## config.mk

```make
export PLATFORM = ihp-sg13g2
export DESIGN_NAME = program_image_loader
export DESIGN_NICKNAME = d
export VERILOG_FILES = /design/src/rtl/program_image_loader_pkg.sv /design/src/rtl/program_image_loader_byte_word_packer.sv /design/src/rtl/program_image_loader.sv
export SDC_FILE = /design/constraint.sdc
export NUM_CORES = 1
export LEC_CHECK = 0
export ABC_AREA = 1
export BUFFER_PORTS_ARGS = -buffer_cell sg13g2_buf_4
export CAP_MARGIN = 5
export CELL_PAD_IN_SITES_DETAIL_PLACEMENT = 2
export CELL_PAD_IN_SITES_GLOBAL_PLACEMENT = 2
export CORE_MARGIN = 20
export CORE_UTILIZATION = 37
export CTS_BUF_LIST = sg13g2_buf_8
export CTS_CLUSTER_SIZE = 5
export DETAILED_ROUTE_END_ITERATION = 8
export PLACE_DENSITY = 0.91
export SYNTH_ARGS = -nofsm -noshare
export SYNTH_HDL_FRONTEND = slang
export SYNTH_SLANG_ARGS = --single-unit
export TNS_END_PERCENT = 20
```

## constraint.sdc

```tcl
create_clock -name clk_i -period 3.1 [get_ports clk_i]
set_clock_uncertainty 0.05 [all_clocks]
set_input_delay 0.155 -clock clk_i [delete_from_list [all_inputs] [get_ports clk_i]]
set_output_delay 0.155 -clock clk_i [all_outputs]
set_load 0.05 [all_outputs]
```

## src/rtl/program_image_loader_pkg.sv

```systemverilog
`default_nettype none
// ----------------------------------------------------------------------------
// program_image_loader_pkg - shared types and segment bases for the boot loader
// rev 1.0
// ----------------------------------------------------------------------------
package program_image_loader_pkg;

  localparam int unsigned PHYS_ADDR_W = 21;

  localparam logic [PHYS_ADDR_W-1:0] CODE_SEGMENT_START = 21'h00_1000;
  localparam logic [PHYS_ADDR_W-1:0] DATA_SEGMENT_START = 21'h01_0000;

  typedef enum logic [2:0] {
    IDLE      = 3'd0,
    CODE_FILL = 3'd1,
    CODE_WR   = 3'd2,
    DATA_FILL = 3'd3,
    DATA_WR   = 3'd4,
    DONE      = 3'd5,
    ERROR     = 3'd6
  } loader_state_t;

  typedef struct packed {
    logic [PHYS_ADDR_W-1:0] addr;
    logic [63:0]            data;
    logic [7:0]             mask;
  } MemWriteReq;

endpackage
`default_nettype wire

```

## src/rtl/program_image_loader_byte_word_packer.sv

```systemverilog
`default_nettype none
// ----------------------------------------------------------------------------
// byte_word_packer - gathers bytes into a little-endian 64-bit word with lane mask
// rev 1.0
// ----------------------------------------------------------------------------
module byte_word_packer (
  input  logic        clk_i,
  input  logic        reset_i,
  input  logic        load_i,
  input  logic [7:0]  byte_i,
  input  logic        clear_i,
  output logic [3:0]  idx_o,
  output logic [63:0] data_o,
  output logic [7:0]  mask_o
);

  logic [3:0]  idx_q,  idx_d;
  logic [63:0] data_q, data_d;
  logic [7:0]  mask_q, mask_d;

  always_comb begin
    idx_d  = idx_q;
    data_d = data_q;
    mask_d = mask_q;
    if (clear_i) begin
      idx_d  = '0;
      data_d = '0;
      mask_d = '0;
    end else if (load_i) begin
      data_d[{idx_q[2:0], 3'b000} +: 8] = byte_i;
      mask_d[idx_q[2:0]]                = 1'b1;
      idx_d                             = idx_q + 4'd1;
    end
  end

  always_ff @(posedge clk_i or posedge reset_i) begin
    if (reset_i) begin
      idx_q  <= '0;
      data_q <= '0;
      mask_q <= '0;
    end else begin
      idx_q  <= idx_d;
      data_q <= data_d;
      mask_q <= mask_d;
    end
  end

  assign idx_o  = idx_q;
  assign data_o = data_q;
  assign mask_o = mask_q;

endmodule
`default_nettype wire

```

## src/rtl/program_image_loader.sv

```systemverilog
`default_nettype none
// ----------------------------------------------------------------------------
// program_image_loader - streams boot code/data images into DRAM, then releases
// the core. rev 1.0
// ----------------------------------------------------------------------------
module program_image_loader
  import program_image_loader_pkg::*;
#(
  parameter int unsigned       ADDR_W    = PHYS_ADDR_W,
  parameter logic [ADDR_W-1:0] CODE_BASE = ADDR_W'(CODE_SEGMENT_START),
  parameter logic [ADDR_W-1:0] DATA_BASE = ADDR_W'(DATA_SEGMENT_START),
  parameter int unsigned       SEG_BYTES = 32768
) (
  input  logic              clk_i,
  input  logic              reset_i,
  input  logic              start_i,
  input  logic              in_valid_i,
  output logic              in_ready_o,
  input  logic [7:0]        in_byte_i,
  input  logic              in_last_i,
  input  logic              in_empty_i,
  output logic              mem_wr_valid_o,
  input  logic              mem_wr_ready_i,
  output logic [ADDR_W-1:0] mem_wr_addr_o,
  output logic [63:0]       mem_wr_data_o,
  output logic [7:0]        mem_wr_mask_o,
  output logic              busy_o,
  output logic              done_o,
  output logic              error_o,
  output logic              core_run_o
);

  localparam int unsigned CNT_W = $clog2(SEG_BYTES + 1);

  loader_state_t     state_q, state_d;
  logic [ADDR_W-1:0] addr_q,  addr_d;
  logic [CNT_W-1:0]  cnt_q,   cnt_d;
  logic              last_q,  last_d;

  logic [3:0] idx;
  logic       fill, wr, beat, empty_last, overflow, load, ack;

  assign fill       = (state_q == CODE_FILL) || (state_q == DATA_FILL);
  assign wr         = (state_q == CODE_WR)   || (state_q == DATA_WR);
  assign beat       = fill && in_valid_i;
  assign empty_last = in_last_i && in_empty_i;
  assign overflow   = beat && !empty_last && (cnt_q == CNT_W'(SEG_BYTES));
  assign load       = beat && !empty_last && !overflow;
  assign ack        = wr && mem_wr_ready_i;

  byte_word_packer u_packer (
    .clk_i   (clk_i),
    .reset_i (reset_i),
    .load_i  (load),
    .byte_i  (in_byte_i),
    .clear_i (ack),
    .idx_o   (idx),
    .data_o  (mem_wr_data_o),
    .mask_o  (mem_wr_mask_o)
  );

  always_comb begin
    state_d = state_q;
    addr_d  = addr_q;
    cnt_d   = cnt_q;
    last_d  = last_q;
    unique case (state_q)
      IDLE: begin
        if (start_i) begin
          state_d = CODE_FILL;
          addr_d  = CODE_BASE;
          cnt_d   = '0;
          last_d  = 1'b0;
        end
      end
      CODE_FILL, DATA_FILL: begin
        if (overflow) begin
          state_d = ERROR;
        end else if (beat && empty_last && (idx == 4'd0)) begin
          // Nothing buffered: skip the write and move straight on.
          if (state_q == CODE_FILL) begin
            state_d = DATA_FILL;
            addr_d  = DATA_BASE;
            cnt_d   = '0;
          end else begin
            state_d = DONE;
          end
        end else if (beat) begin
          if (load) cnt_d = cnt_q + CNT_W'(1);
          last_d = in_last_i;
          if (in_last_i || (idx == 4'd7)) begin
            if (state_q == CODE_FILL) state_d = CODE_WR;
            else                      state_d = DATA_WR;
          end
        end
      end
      CODE_WR, DATA_WR: begin
        if (mem_wr_ready_i) begin
          addr_d = addr_q + ADDR_W'(8);
          if (!last_q) begin
            if (state_q == CODE_WR) state_d = CODE_FILL;
            else                    state_d = DATA_FILL;
          end else begin
            last_d = 1'b0;
            if (state_q == CODE_WR) begin
              state_d = DATA_FILL;
              addr_d  = DATA_BASE;
              cnt_d   = '0;
            end else begin
              state_d = DONE;
            end
          end
        end
      end
      default: ;
    endcase
  end

  always_ff @(posedge clk_i or posedge reset_i) begin
    if (reset_i) begin
      state_q <= IDLE;
      addr_q  <= '0;
      cnt_q   <= '0;
      last_q  <= 1'b0;
    end else begin
      state_q <= state_d;
      addr_q  <= addr_d;
      cnt_q   <= cnt_d;
      last_q  <= last_d;
    end
  end

  assign in_ready_o     = fill;
  assign mem_wr_valid_o = wr;
  assign mem_wr_addr_o  = addr_q;
  assign busy_o         = (state_q != IDLE) && (state_q != DONE) && (state_q != ERROR);
  assign done_o         = (state_q == DONE);
  assign core_run_o     = (state_q == DONE);
  assign error_o        = (state_q == ERROR);

endmodule
`default_nettype wire
```

Word-level counts from Yosys, hierarchy flattened
Index checks and enable logic that the tools add are counted.

operators by class
  add/subtract/negate cells = 4
  order comparisons = 2
  equal/unequal tests = 24
  shift-type cells = 2
  multiplexer cells = 45
  bitwise operators = 1
  reduce and logical (&&, ||, !) cells = 27

operators by type and width
  operator                                                                 count
  21-bit 2-to-1 mux                                                        7
  16-bit 2-to-1 mux                                                        9
  64-bit 2-to-1 mux                                                        2
  64-bit bitwise mux                                                       1
  8-bit by 8-bit variable shift with 64-bit output (first input constant)  1
  8-bit by 8-bit indexed part select with 64-bit output                    1
  21-bit one-hot mux with 3 select lines                                   1
  16-bit one-hot mux with 3 select lines                                   1
  3-bit 2-to-1 mux                                                         10
  21-bit by 4-bit adder with 21-bit output (second input constant)         1
  2-bit != test (second input constant)                                    9
  16-bit by 1-bit adder with 16-bit output (second input constant)         1
  16-bit == test (second input constant)                                   1
  8-bit 2-to-1 mux                                                         2
  3-bit != test (second input constant)                                    5
  6-bit AND reduction                                                      2
  1-bit logical AND                                                        11
  3-bit == test (second input constant)                                    3
  3-bit one-hot mux with 3 select lines                                    1
  9-bit AND reduction                                                      1
  4-bit 2-to-1 mux                                                         2
  4-bit != test (second input constant)                                    2
  6-bit negator with 8-bit output                                          1
  8-bit OR                                                                 1
  other kinds (18)                                                         29

word-level totals
  register bits = 117
  output and inout port bits = 99

Depth between registers and ports, before layout
Gate-level depths: netlist of run 1.

  depth after elaboration = 12
  depth in mapped cells = 14
  depth with buffers taken out = 13

Hierarchy
A second synthesis of run 1 with hierarchy kept.

unflattened totals
  cell total of the unflattened synthesis = 642
  area, all modules = 9,968.2 um^2

modules (own cells, without submodules)
  module                instances  cells each  area an instance (um^2)
  byte_word_packer      1          343         5,867.8
  program_image_loader  1          299         4,100.5

Worst setup path after synthesis of run 1
OpenSTA, ideal clock, no wires.

  path type = reg2reg
  from = register addr_q[5], in the netlist mem_wr_addr_o[5]
  to = register addr_q[20], in the netlist mem_wr_addr_o[20]
  data arrival time = 1,323 ps
  required time = 2,928 ps
  slack = 1,604 ps
  cell stages (with the launch flop) = 12
  cell sequence = dfrbpq_1 nand4_1 nor2_1 nand2b_2 nor2_2 nand3_1 inv_1 nand2_2 nor2b_2 nand3_1 xor2_1 nor2_1

on the way
  longest elaborated chain between the ends = 5

RTL lines
  what                                          RTL line                     RTL
  start, declared                               program_image_loader.sv:36   logic [ADDR_W-1:0] addr_q, addr_d;
  start signal, assigned                        program_image_loader.sv:127  addr_q <= addr_d;
  21-bit by 4-bit adder with 21-bit output (*)  program_image_loader.sv:99   addr_d = addr_q + ADDR_W'(8);
  21-bit 2-to-1 mux                             program_image_loader.sv:105  if (state_q == CODE_WR) begin
  21-bit 2-to-1 mux (*)                         program_image_loader.sv:100  if (!last_q) begin
  21-bit 2-to-1 mux (*)                         program_image_loader.sv:98   if (mem_wr_ready_i) begin
  21-bit one-hot mux with 3 select lines (*)    program_image_loader.sv:67   unique case (state_q)

Mark *: on every way between the ends. The rest lies on a longest branch, timed or not. The select of a mux whose other input is x is not followed.
A chain may end at the register's enable or synchronous reset.

Worst setup path in the final report of run 1
  from = register state_q[2]
  to = register u_packer.data_q[21], in the netlist u_packer.data_o[21]

on the way
  longest elaborated chain between the ends = 8
  elaborated cells on any way between the ends = 14
  classes of those cells = 4 x eq/ne; 1 x mux; 9 x reduce/logical

RTL lines
  what                                                                                                         RTL line                                                RTL
  start, declared                                                                                              program_image_loader.sv:35                              loader_state_t state_q, state_d;
  start signal, assigned                                                                                       program_image_loader.sv:126                             state_q <= state_d;
  3-bit by 1-bit == test with 1-bit output / 3-bit by 2-bit == test with 1-bit output (equally long branches)  program_image_loader.sv:43                              assign fill = (state_q == CODE_FILL) || (state_q == DATA_FILL);
  1-bit logical OR                                                                                             program_image_loader.sv:43
  1-bit logical AND                                                                                            program_image_loader.sv:45                              assign beat = fill && in_valid_i;
  1-bit logical AND                                                                                            program_image_loader.sv:47, program_image_loader.sv:48
  1-bit logical AND                                                                                            program_image_loader.sv:47                              assign overflow = beat && !empty_last && (cnt_q == CNT_W'(SEG_BYTES));
  1-bit zero test                                                                                              program_image_loader.sv:48                              assign load = beat && !empty_last && !overflow;
  1-bit logical AND                                                                                            program_image_loader.sv:48
  2-bit nonzero test (no source line)                                                                          -
  end signal, assigned                                                                                         program_image_loader_byte_word_packer.sv:43             data_q <= data_d;
  end, declared                                                                                                program_image_loader_byte_word_packer.sv:18             logic [63:0] data_q, data_d;

Several ways; a longest one is shown, not always the timed one.

==> insert_results.sql, run 1 <==
INSERT INTO impl_metrics (metric_group, metric, value, unit) VALUES
('outcome', 'run_status', 'complete, but fails checks', ''),
('outcome', 'failed_checks', 'fanout limit', ''),
('power_and_ir_drop', 'seqPwrFrac', '40.3', '%'),
('timing', 'finalHoldViolCount', '0', ''),
('timing', 'setup-tns-final', '0', 'ns'),
('critical_path', 'crit_type', 'flop to flop', ''),
('floorplan', 'die_area', '0.0419', 'sq mm'),
('layout', 'post_route_design_area', '0.0128', 'sq mm'),
('layout', 'final_core_util', '49.2', '%'),
('clock_network', 'insertion_delay', '0.30', 'ns'),
('route', 'detail_route.wirelength', '30800', 'microns'),
('critical_path', 'regToRegEndpoint', 'u_packer.data_o[21]', ''),
('critical_path', 'worst_path_largest_cell_delay', '0.29', 'ns'),
('hold_path', 'worstHoldEndpoint', 'last_q', ''),
('power_and_ir_drop', 'static-leakage-power', '0.906', 'uW'),
('power_and_ir_drop', 'total_power', '7120', 'uW'),
('critical_path', 'worstPathCellList', 'nor2_2 -> nand2_2 -> nand2_2 -> nand2_2 -> inv_1 -> nor2_1 -> buf_1 -> buf_1 -> nor2b_1 -> nand3_1 -> o21ai_1', ''),
('timing', 'drv_slew', '0', ''),
('route', 'post_drt_wl_per_cell', '37.5', 'microns'),
('timing', 'pins_over_their_fanout_limit', '1', ''),
('critical_path', 'worstSetupStartpointType', 'flop', ''),
('global_route', 'grt_usage', '9.77', '%'),
('route', 'metal3_length', '13000', 'microns'),
('hold_path', 'min_delay_path_depth', '3', ''),
('critical_path', 'crit-reg2reg-launch', 'state_q[2]', ''),
('power_and_ir_drop', 'power_per_cell_area', '555', 'mW/mm^2'),
('route', 'drc_errors', '0', ''),
('critical_path', 'reg2regPathDepth', '11', ''),
('timing', 'max-slew-margin-rel', '85.1', '%'),
('synth', 'postSynthCellCount', '633', ''),
('synth', 'synth.distinct_cells', '32', ''),
('critical_path', 'worst_path_max_delay_cell', 'nor2_1', ''),
('route', 'metal4_length', '695', 'microns'),
('power_and_ir_drop', 'power.ir.vdd_worst', '15200', 'uV'),
('critical_path', 'worst_path_most_repeated_cell', 'nand2_2', ''),
('job', 'max-cap-violations', '0', ''),
('layout', 'num-nets-final', '825', ''),
('clock_network', 'cts_inserted_buffers', '49', ''),
('global_route', 'first_global_vias', '5816', ''),
('hold_path', 'worst_hold_path_type', 'input pin to flop', ''),
('clock_network', 'hold_fix_buffers_cts', '0', ''),
('timing', 'timing.final.crit_share', '66.1', '%'),
('global_route', 'globalRouteOverflowTotal', '0', ''),
('critical_path', 'arrival', '2.15', 'ns'),
('clock_network', 'post_cts_repair_timing_setup_buffer_count', '0', ''),
('floorplan', 'placeableCoreArea', '0.0261', 'sq mm'),
('synth', 'synth_area', '0.0100', 'sq mm'),
('clock_network', 'tritoncts', 'done', ''),
('placed_design', 'routability_congestion', '0.545', ''),
('placed_design', 'numPortBuffers', '110', ''),
('synth', 'syn_avg_cell_area', '15.9', 'sq um'),
('critical_path', 'critical_path_buf_inv_count', '3', ''),
('layout', 'antenna-diode-count', '0', ''),
('route', 'route.detailed.vias_per_inst', '6.52', ''),
('route', 'drtIter0Drc', '232', ''),
('critical_path', 'regToRegSetupSlack', '1.05', 'ns'),
('critical_path', 'worst_ep_required_time', '3.20', 'ns'),
('clock_network', 'cts.reportedPaths.clkPinSlew', '0.03', 'ns'),
('synth', 'yosys_warnings', '1', ''),
('critical_path', 'critical-path-top-delay-family', 'simple AND/OR/NAND/NOR gates', ''),
('timing', 'finalCriticalPeriod', '2.05', 'ns'),
('route', 'ant_nets', '0', ''),
('timing', 'clock.fmax', '0.488', 'GHz'),
('critical_path', 'critPathCaptureType', 'flop', ''),
('global_route', 'maximum_number_of_pins_on_one_net_before_global_route_repair', '17', ''),
('floorplan', 'die_width', '205', 'microns'),
('critical_path', 'worst_setup_path_startpoint', 'state_q[2]', ''),
('route', 'num_vias', '5357', ''),
('timing', 'report.final.setup_viol', '0', ''),
('timing', 'unrepaired_setup_endpoints_after_global_routing', 'no', ''),
('placed_design', 'dp.final_hpwl', '20000', 'microns');
==> layer usage <==
layer	track usage [%]	up-vias	share of wire (%)
Metal1	-	2522	-
Metal2	25.9	2726	56
Metal3	14.4	107	42
Metal4	0.116	2	2.3
Metal5	0	-	0.0032
==> metrics by stage <==
stage	hold WS [ns]	instances	worst slack [ns]
after floorplan	0.208	635	0.732
after global placement	0.235	759	1.37
after detailed placement	0.236	759	1.23
after CTS	0.0128	822	1.10
after global routing	0.00898	822	0.936
final	0.0181	822	1.05
==> synthesized netlist by cell type <==
cell	count	area share [%]
o21ai_1	81	7.3
nor3_2	3	0.49
nand2b_1	2	0.18
nand4_1	37	4.0
buf_1	20	1.4
nor4_1	1	0.11
and3_1	5	0.63
nand2_2	21	2.3
buf_2	2	0.18
nor2b_1	5	0.45
a21oi_1	22	2.0
a21o_1	4	0.51
nand2_1	63	4.6
xor2_1	1	0.14
nor3_1	23	2.1
nand2b_2	1	0.14
inv_8	1	0.18
nand3_1	33	3.0
inv_1	99	5.4
buf_8	7	1.6
inv_4	1	0.11
a22oi_1	3	0.32
dfrbpq_1	114	56
nor2_1	57	4.1
xnor2_1	2	0.29
nor2_2	10	1.1
nand3b_1	3	0.38
inv_2	2	0.14
and2_1	2	0.18
tielo	1	0.072
nor2b_2	3	0.38
buf_4	4	0.58
==> cells by family (layout without fill, tap and decap cells) <==
logic type,count (synthesis),after routing,share of synthesized area (%)
compound gates,110,110,10.1
xor+xnor,3,3,0.434
buf+inv,136,323,9.65
flops,114,114,55.6
other cells,1,3,0.0723
simple gates,269,269,24.1
==> layout make-up <==
type	instances	area, sq um
inverter	103	582
tie	3	21.8
fill	1630	13200
sequential	114	5580
clock buffer	49	1160
clock inverter	14	76.2
multi-input combinational	382	3480
timing repair buffer	157	1940
==> power by group through the flow <==
stage	combinational, uW	clock [uW]	sequential, uW
final	2490	1760	2870
after global routing	2670	1830	2910
after CTS	2500	1760	2870
after detailed placement	2420	0	2860
after global placement	2310	0	2850
after floorplan	1000	0	3410
==> worst register-to-register path, stage delays in order, from the launching register on <==
cell and delay [ns]:
dfrbpq_1 0.27, nor2_2 0.09, nand2_2 0.05, nand2_2 0.10
nand2_2 0.09, inv_1 0.12, nor2_1 0.29, buf_1 0.21
buf_1 0.16, nor2b_1 0.24, nand3_1 0.14, o21ai_1 0.09
==> flip-flops by register name, indices dropped and copies added, names as in the netlist <==
signal	cells
mem_wr_addr_o	18
u_packer.idx_o	4
u_packer.data_o	64
u_packer.mask_o	8
last_q	1
cnt_q	16
state_q	3
==> worst max-delay path by stage <==
| stage | cells past startpoint | to |
|---|---|---|
| after global routing | 11 | u_packer.data_o[21] |
| after floorplan | 1 | cnt_q[0] |
| after CTS | 11 | u_packer.data_o[21] |
| after global placement | 11 | u_packer.data_o[22] |
| after detailed placement | 11 | u_packer.data_o[21] |
| final | 11 | u_packer.data_o[21] |
Note: power is estimated with default switching activity, not from simulation.
==> run 2, diff against run 1 <==
Settings changed: CORE_UTILIZATION 37 to 33, PLACE_DENSITY 0.91 to 0.87.
Clock period 3.1 ns to 1.7 ns, I/O delays scaled along.
==> run 2 against run 1 <==
The run still ends with fanout limit unresolved. Critical path depth is 1 lower. Count of clock-buffer cells in the layout stayed put. Core utilization is 4.3 points lower. Highest routed layer is now Metal4. Clock power is 79% higher. Cell area is 3.8% higher. Die area is 9.7% higher. First-iteration DRC count is 5.6% higher. Setup slack worse by 1.0 ns. Non-clock buffer count is 45 higher.
==> insert_results.sql, run 2 (same netlist as run 1, synthesis figures left out) <==
INSERT INTO impl_metrics (metric_group, metric, value, unit) VALUES
('floorplan', 'dieHeight', '214', 'microns'),
('global_route', 'first_global_vias', '5657', ''),
('placed_design', 'dp_cells', '773', ''),
('clock_network', 'max-clock-path-buffers', '3', ''),
('outcome', 'failed_checks', 'fanout limit', ''),
('floorplan', 'initial_util', '33.9', '%'),
('power_and_ir_drop', 'seqPwrFrac', '40.1', '%'),
('route', 'drc_errors', '0', ''),
('power_and_ir_drop', 'power.net_switching', '4640', 'uW'),
('layout', 'antenna-diode-count', '0', ''),
('route', 'detail_route.wirelength', '29400', 'microns'),
('layout', 'num-nets-final', '870', ''),
('layout', 'largest_register_ff_count', '64', ''),
('global_route', 'maximum_number_of_pins_on_one_net_before_global_route_repair', '17', ''),
('floorplan', 'die_width', '214', 'microns'),
('layout', 'post_route_cells_drive_above_1_share', '25.6', '%'),
('layout', 'most-common-layout-cells', 'buf_4 (113), dfrbpq_1 (111), inv_1 (110), o21ai_1 (81), buf_1 (70)', ''),
('timing', 'finalCriticalPeriod', '1.67', 'ns'),
('global_route', 'globalRouteOverflowTotal', '0', ''),
('timing', 'unrepaired_setup_endpoints_after_global_routing', 'yes', ''),
('route', 'ant_nets', '0', ''),
('timing', 'timing_worst_slew_pin_value', '0.410', 'ns'),
('power_and_ir_drop', 'cellInternalPower', '8440', 'uW'),
('layout', 'final-instance-count-excl-fill', '867', ''),
('critical_path', 'critical-path-top-delay-family', 'buffers and inverters', ''),
('clock_network', 'cts.reportedPaths.clkPinSlew', '0.02', 'ns'),
('timing', 'pins_over_their_fanout_limit', '1', ''),
('global_route', 'antenna_found_initial', '0', ''),
('clock_network', 'tritoncts_num_sinks', '114', ''),
('power_and_ir_drop', 'swShare', '35.5', '%'),
('critical_path', 'critical_path_buf_inv_count', '4', ''),
('floorplan', 'i_o_pin_total', '114', ''),
('route', 'drtIter0Drc', '245', ''),
('critical_path', 'worstSetupStartpointType', 'flop', ''),
('critical_path', 'worst_ep_required_time', '1.82', 'ns'),
('floorplan', 'core.rowCount', '45', ''),
('route', 'route.detailed.vias_per_inst', '6.17', ''),
('timing', 'max-slew-margin-rel', '83.7', '%'),
('timing', 'finalHoldViolCount', '0', ''),
('timing', 'drv_slew', '0', ''),
('clock_network', 'insertion_delay', '0.30', 'ns'),
('timing', 'report.final.setup_viol', '0', ''),
('critical_path', 'critical_path_peak_fanout', '8', ''),
('power_and_ir_drop', 'power_frac_clock', '24.1', '%'),
('global_route', 'grt_usage', '8.48', '%'),
('route', 'post_drt_wl_per_cell', '33.9', 'microns'),
('critical_path', 'worst_path_largest_cell_delay', '0.22', 'ns'),
('placed_design', 'routability_congestion', '0.549', ''),
('floorplan', 'placeableCoreArea', '0.0296', 'sq mm'),
('route', 'first_pass_iters', '4', ''),
('critical_path', 'worst_path_most_repeated_cell', 'nand2_2', ''),
('job', 'max-cap-violations', '0', ''),
('critical_path', 'crit_type', 'flop to flop', ''),
('layout', 'fillerInstances', '1926', ''),
('clock_network', 'cts_root_buf', 'buf_8', ''),
('global_route', 'grt_first_pass_wirelength', '43800', 'microns'),
('timing', 'timing.final.crit_share', '98.0', '%'),
('layout', 'mostFrequentLayoutCell', 'buf_4', ''),
('timing', 'clock.fmax', '0.600', 'GHz'),
('layout', 'layout-area-overhead-vs-synth', '32.7', '%'),
('floorplan', 'taps', '0', ''),
('clock_network', 'tritoncts', 'done', ''),
('critical_path', 'critPathCaptureType', 'flop', ''),
('timing', 'setup-tns-final', '0', 'ns'),
('power_and_ir_drop', 'power.combinational.fraction', '35.9', '%'),
('placed_design', 'numPortBuffers', '110', ''),
('placed_design', 'dp.final_hpwl', '20800', 'microns'),
('critical_path', 'worst_path_max_delay_cell', 'dfrbpq_2', ''),
('power_and_ir_drop', 'power_per_cell_area', '982', 'mW/mm^2'),
('power_and_ir_drop', 'power.ir.vdd_worst', '11800', 'uV'),
('critical_path', 'arrival', '1.79', 'ns'),
('route', 'num_vias', '5351', ''),
('clock_network', 'htree_num_levels', '5', ''),
('power_and_ir_drop', 'static-leakage-power', '1.10', 'uW'),
('clock_network', 'cts_inserted_buffers', '49', ''),
('hold_path', 'worst_hold_path_type', 'input pin to asynchronous set/reset pin', ''),
('critical_path', 'worstPathCellList', 'nor2_2 -> nand2_2 -> nand2_2 -> nand2_2 -> buf_8 -> inv_1 -> buf_1 -> a21o_1 -> buf_1 -> o21ai_1', ''),
('outcome', 'run_status', 'complete, but fails checks', ''),
('floorplan', 'die_area', '0.0460', 'sq mm');
run 2: cell types whose count changed in the layout (fill, tap and decap cells not counted), sizes merged:
cell,delta
buf,+36
dlygate4sd3,+9
run 2: area by class of cell:
class / count / area [sq um] / share of cell area, %
sequential: 114 / 5590 / 42.0
timing repair buffer: 202 / 2400 / 18.0
multi-input combinational: 382 / 3480 / 26.2
clock buffer: 49 / 1160 / 8.68
clock inverter: 14 / 76.2 / 0.572
inverter: 103 / 591 / 4.44
tie: 3 / 21.8 / 0.163
run 2: layer usage:
metal | share of wire [%] | global-route usage, % | vias up | routed length (microns)
Metal5 | 0 | 0 | - | 0
Metal4 | 1.9 | 0.0582 | 0 | 545
Metal3 | 41 | 12.3 | 100 | 11900
Metal2 | 58 | 22.8 | 2621 | 17000
Metal1 | - | - | 2630 | -
run 2: final timing paths:
kind,from,end,slack [ns],cells past startpoint
worst max register to register,state_q[2],u_packer.data_o[23],0.03,10
worst max-delay path,state_q[2],u_packer.data_o[23],0.03,10
max in group asynchronous,reset_i,u_packer.data_o[36],0.98,4
worst min register to register,u_packer.data_o[39],u_packer.data_o[39],0.25,2
min in group clk_i,start_i,state_q[0],0.12,5
worst min-delay path,reset_i,cnt_q[7],0.04,2
run 2: timing repair:
item                                    CTS  global route
endpoints found under the hold margin    55             0
resized for setup                         0            13
setup buffers                             3            19
endpoints found under the setup margin    4            76
hold buffers                              9             0
pin swaps                                 1            10
gates cloned                              0             0
run 2: metrics by stage:
step | utilization [%] | hold WS, ns | cell area, sq um | setup slack, ns | total power [uW]
2_1_floorplan | - | 0.138 | 10100 | 0.204 | 8030
3_3_place_gp | 39.5 | 0.223 | 11700 | 0.139 | 9470
5_1_grt | 44.9 | 0.0426 | 13300 | -0.0733 | 13600
3_5_place_dp | 39.5 | 0.229 | 11700 | -0.0211 | 9680
6_report | 44.9 | 0.0352 | 13300 | 0.0342 | 13100
4_1_cts | 44.3 | 0.0505 | 13100 | -0.00214 | 13000
run 2: power groups by stage:
stage               clock network (uW)  registers (uW)  logic (uW)
floorplan                            0            6200        1830
global placement                     0            5200        4270
detailed placement                   0            5240        4450
CTS                               3170            5230        4580
global route                      3330            5300        5000
finish                            3150            5240        4690
==> run 3, diff against run 2 <==
Settings changed: PLACE_DENSITY 0.87 to 0.77, SYNTH_HIERARCHICAL set to 1.
==> run 3 against run 2 <==
The flow still finishes with violations (fanout limit). Sequential cell count unchanged. Critical endpoint is now mem_wr_addr_o[9]. Register-to-register slack better by 0.09 ns. Largest power group unchanged. Count of clock-buffer cells in the layout stayed put. Synthesized area is 0.69% lower. Synthesized cell count rose by 1.4%. Non-clock buffer count fell by 45. Total power fell by 46%.
==> insert_results.sql, run 3 <==
INSERT INTO impl_metrics (metric_group, metric, value, unit) VALUES
('outcome', 'run_status', 'complete, but fails checks', ''),
('outcome', 'failed_checks', 'fanout limit', ''),
('placed_design', 'dpl_worst_slack', '0.103', 'ns'),
('synth', 'yosys.area.top_type_share', '56.0', '%'),
('floorplan', 'die_width', '214', 'microns'),
('floorplan', 'die_area', '0.0457', 'sq mm'),
('route', 'drc_errors', '0', ''),
('route', 'num_vias', '4933', ''),
('timing', 'drv_slew', '0', ''),
('critical_path', 'critPathCaptureType', 'flop', ''),
('route', 'first_pass_iters', '4', ''),
('clock_network', 'max-clock-path-buffers', '3', ''),
('layout', 'multi_input_comb_area', '0.00360', 'sq mm'),
('synth', 'synth_most_common_cell', 'nand2_1', ''),
('clock_network', 'htree_num_levels', '5', ''),
('synth', 'synth.yosys.seq_area_share', '56.0', '%'),
('critical_path', 'crit_type', 'flop to flop', ''),
('synth', 'synth.distinct_cells', '30', ''),
('global_route', 'globalRouteOverflowTotal', '0', ''),
('critical_path', 'arrival', '1.70', 'ns'),
('power_and_ir_drop', 'power_per_cell_area', '541', 'mW/mm^2'),
('placed_design', 'dp.final_hpwl', '19900', 'microns'),
('timing', 'finalHoldViolCount', '0', ''),
('route', 'post_drt_wl_per_cell', '30.7', 'microns'),
('layout', 'post_route_design_area', '0.0130', 'sq mm'),
('critical_path', 'critical_path_peak_fanout', '7', ''),
('layout', 'most-common-layout-cells', 'nand2_1 (150), dfrbpq_1 (113), buf_4 (110), inv_1 (97), buf_8 (49)', ''),
('floorplan', 'placeableCoreArea', '0.0295', 'sq mm'),
('placed_design', 'placed_area', '0.0117', 'sq mm'),
('timing', 'setup_slack', '0.122', 'ns'),
('critical_path', 'worstSetupStartpointType', 'flop', ''),
('clock_network', 'cts.reportedPaths.clkPinSlew', '0.02', 'ns'),
('floorplan', 'i_o_pin_total', '114', ''),
('route', 'route.detailed.vias_per_inst', '5.80', ''),
('layout', 'antenna-diode-count', '0', ''),
('floorplan', 'taps', '0', ''),
('power_and_ir_drop', 'power.ir.vdd_worst', '6890', 'uV'),
('critical_path', 'worstPathCellList', 'nor2_1 -> nand2_1 -> nor2_1 -> nand2_2 -> nand2_2 -> nand2b_2 -> nor2_2 -> buf_1 -> nand2_2 -> inv_1 -> a21oi_1 -> nor3_1', ''),
('global_route', 'maximum_number_of_pins_on_one_net_before_global_route_repair', '17', ''),
('placed_design', 'numPortBuffers', '110', ''),
('route', 'detail_route.wirelength', '26100', 'microns'),
('synth', 'ys_top_cells_by_count', 'nand2_1 (151), dfrbpq_1 (114), inv_1 (83), nor2_1 (45), o21ai_1 (45)', ''),
('timing', 'pins_over_their_fanout_limit', '1', ''),
('critical_path', 'worst_ep_required_time', '1.82', 'ns'),
('layout', 'sequential_cell_area', '0.00559', 'sq mm'),
('synth', 'synth_area', '0.00997', 'sq mm'),
('floorplan', 'initial_util', '33.8', '%'),
('floorplan', 'core.rowCount', '45', ''),
('clock_network', 'tritoncts_num_sinks', '114', ''),
('clock_network', 'cts_root_buf', 'buf_8', ''),
('global_route', 'grt_first_pass_wirelength', '40200', 'microns'),
('placed_design', 'routability_congestion', '0.549', ''),
('critical_path', 'worst_path_most_repeated_cell', 'nand2_2', ''),
('synth', 'synth_area_leader_cell', 'dfrbpq_1', ''),
('hold_path', 'worst_hold_path_type', 'input pin to flop', ''),
('power_and_ir_drop', 'static-leakage-power', '1.10', 'uW'),
('synth', 'synth_seq_cells', '114', ''),
('timing', 'timing.final.crit_share', '92.8', '%'),
('clock_network', 'insertion_delay', '0.31', 'ns'),
('layout', 'num-nets-final', '853', ''),
('timing', 'finalCriticalPeriod', '1.58', 'ns'),
('layout', 'post_route_cells_drive_above_1_share', '27.2', '%'),
('critical_path', 'worst_path_max_delay_cell', 'dfrbpq_1', ''),
('layout', 'mostFrequentLayoutCell', 'nand2_1', ''),
('synth', 'dominantRegCellSynth', 'dfrbpq_1', ''),
('timing', 'max-slew-margin-rel', '86.7', '%'),
('synth', 'yosys_warnings', '4', ''),
('route', 'drtIter0Drc', '179', ''),
('synth', 'ys_top_cells_by_area', 'dfrbpq_1 (56%), nand2_1 (11%), inv_1 (4.5%)', ''),
('clock_network', 'tritoncts', 'done', ''),
('synth', 'syn_avg_cell_area', '15.5', 'sq um'),
('critical_path', 'worst_path_largest_cell_delay', '0.23', 'ns'),
('clock_network', 'cts_inserted_buffers', '49', ''),
('synth', 'postSynthCellCount', '642', ''),
('timing', 'clock.fmax', '0.634', 'GHz'),
('timing', 'timing_worst_slew_pin_value', '0.333', 'ns'),
('layout', 'largest_register_ff_count', '64', ''),
('job', 'max-cap-violations', '0', ''),
('timing', 'report.final.setup_viol', '0', ''),
('layout', 'fillerInstances', '1922', ''),
('layout', 'layout-area-overhead-vs-synth', '30.4', '%'),
('route', 'ant_nets', '0', ''),
('timing', 'hold-worst-slack', '0.0711', 'ns'),
('global_route', 'antenna_found_initial', '0', ''),
('global_route', 'first_global_vias', '5467', ''),
('global_route', 'grt_usage', '7.76', '%'),
('floorplan', 'dieHeight', '214', 'microns');
run 3: kinds of logic after synthesis:
group / after synthesis / synth area share (%)
AO/OA/AOI/OAI: 89 / 8.30
XOR/XNOR: 3 / 0.437
buffers and inverters: 114 / 7.86
flip-flops: 114 / 56.0
other: 1 / 0.0728
AND/OR/NAND/NOR: 321 / 27.3
run 3: worst max-delay path: cells and delay by family (launching register included):
family / cells / cell delay [ns]
simple gates: 9 / 0.83
buf+inv: 2 / 0.24
flops: 1 / 0.23
compound gates: 1 / 0.10
run 3: what timing repair did:
action / CTS / global route
endpoints found under the hold margin: 1 / 0
hold buffers: 1 / 0
resized for setup: 0 / 5
setup endpoints to repair: 0 / 53
setup buffers: 0 / 4
run 3: metal layers:
layer   track usage, %  routed length, microns  up-vias
Metal2            20.3                   14900     2358
Metal5               0                       0        -
Metal3            11.7                   11100       39
Metal4          0.0293                     170        0
Metal1               -                       -     2536
run 3: layout make-up:
class	instances	area share, %
sequential	114	43.0
tie	3	0.167
inverter	100	4.59
clock buffer	49	8.89
clock inverter	14	0.586
timing repair buffer	157	15.1
multi-input combinational	413	27.7
run 3: worst paths after layout:
path	startpoint	slack, ns	depth (start not counted)	end
min reg2reg	u_packer/data_o[23]	0.24	2	u_packer/data_o[23]
min	in_byte_i[3]	0.07	4	u_packer/data_o[11]
max	u_packer/idx_o[2]	0.12	12	mem_wr_addr_o[9]
max in group asynchronous	reset_i	0.97	4	u_packer/data_o[15]
max reg2reg	u_packer/idx_o[2]	0.12	12	mem_wr_addr_o[9]
min in group asynchronous	reset_i	0.09	2	u_packer/data_o[63]
run 3: per-stage QoR:
step / utilization (%) / power, uW / setup TNS (ns) / cells
after global placement: 39.7 / 3920 / 0 / 782
after detailed placement: 39.7 / 3930 / 0 / 782
final: 44.1 / 7040 / 0 / 850
after CTS: 43.9 / 7070 / 0 / 846
after global routing: 44.1 / 7230 / -0.0207 / 850
after floorplan: - / 3800 / 0 / 644
run 3: where the power goes:
part           internal [uW]  switching [uW]
clock network           2130            1010
logic                   91.1             187
registers               3600            23.0
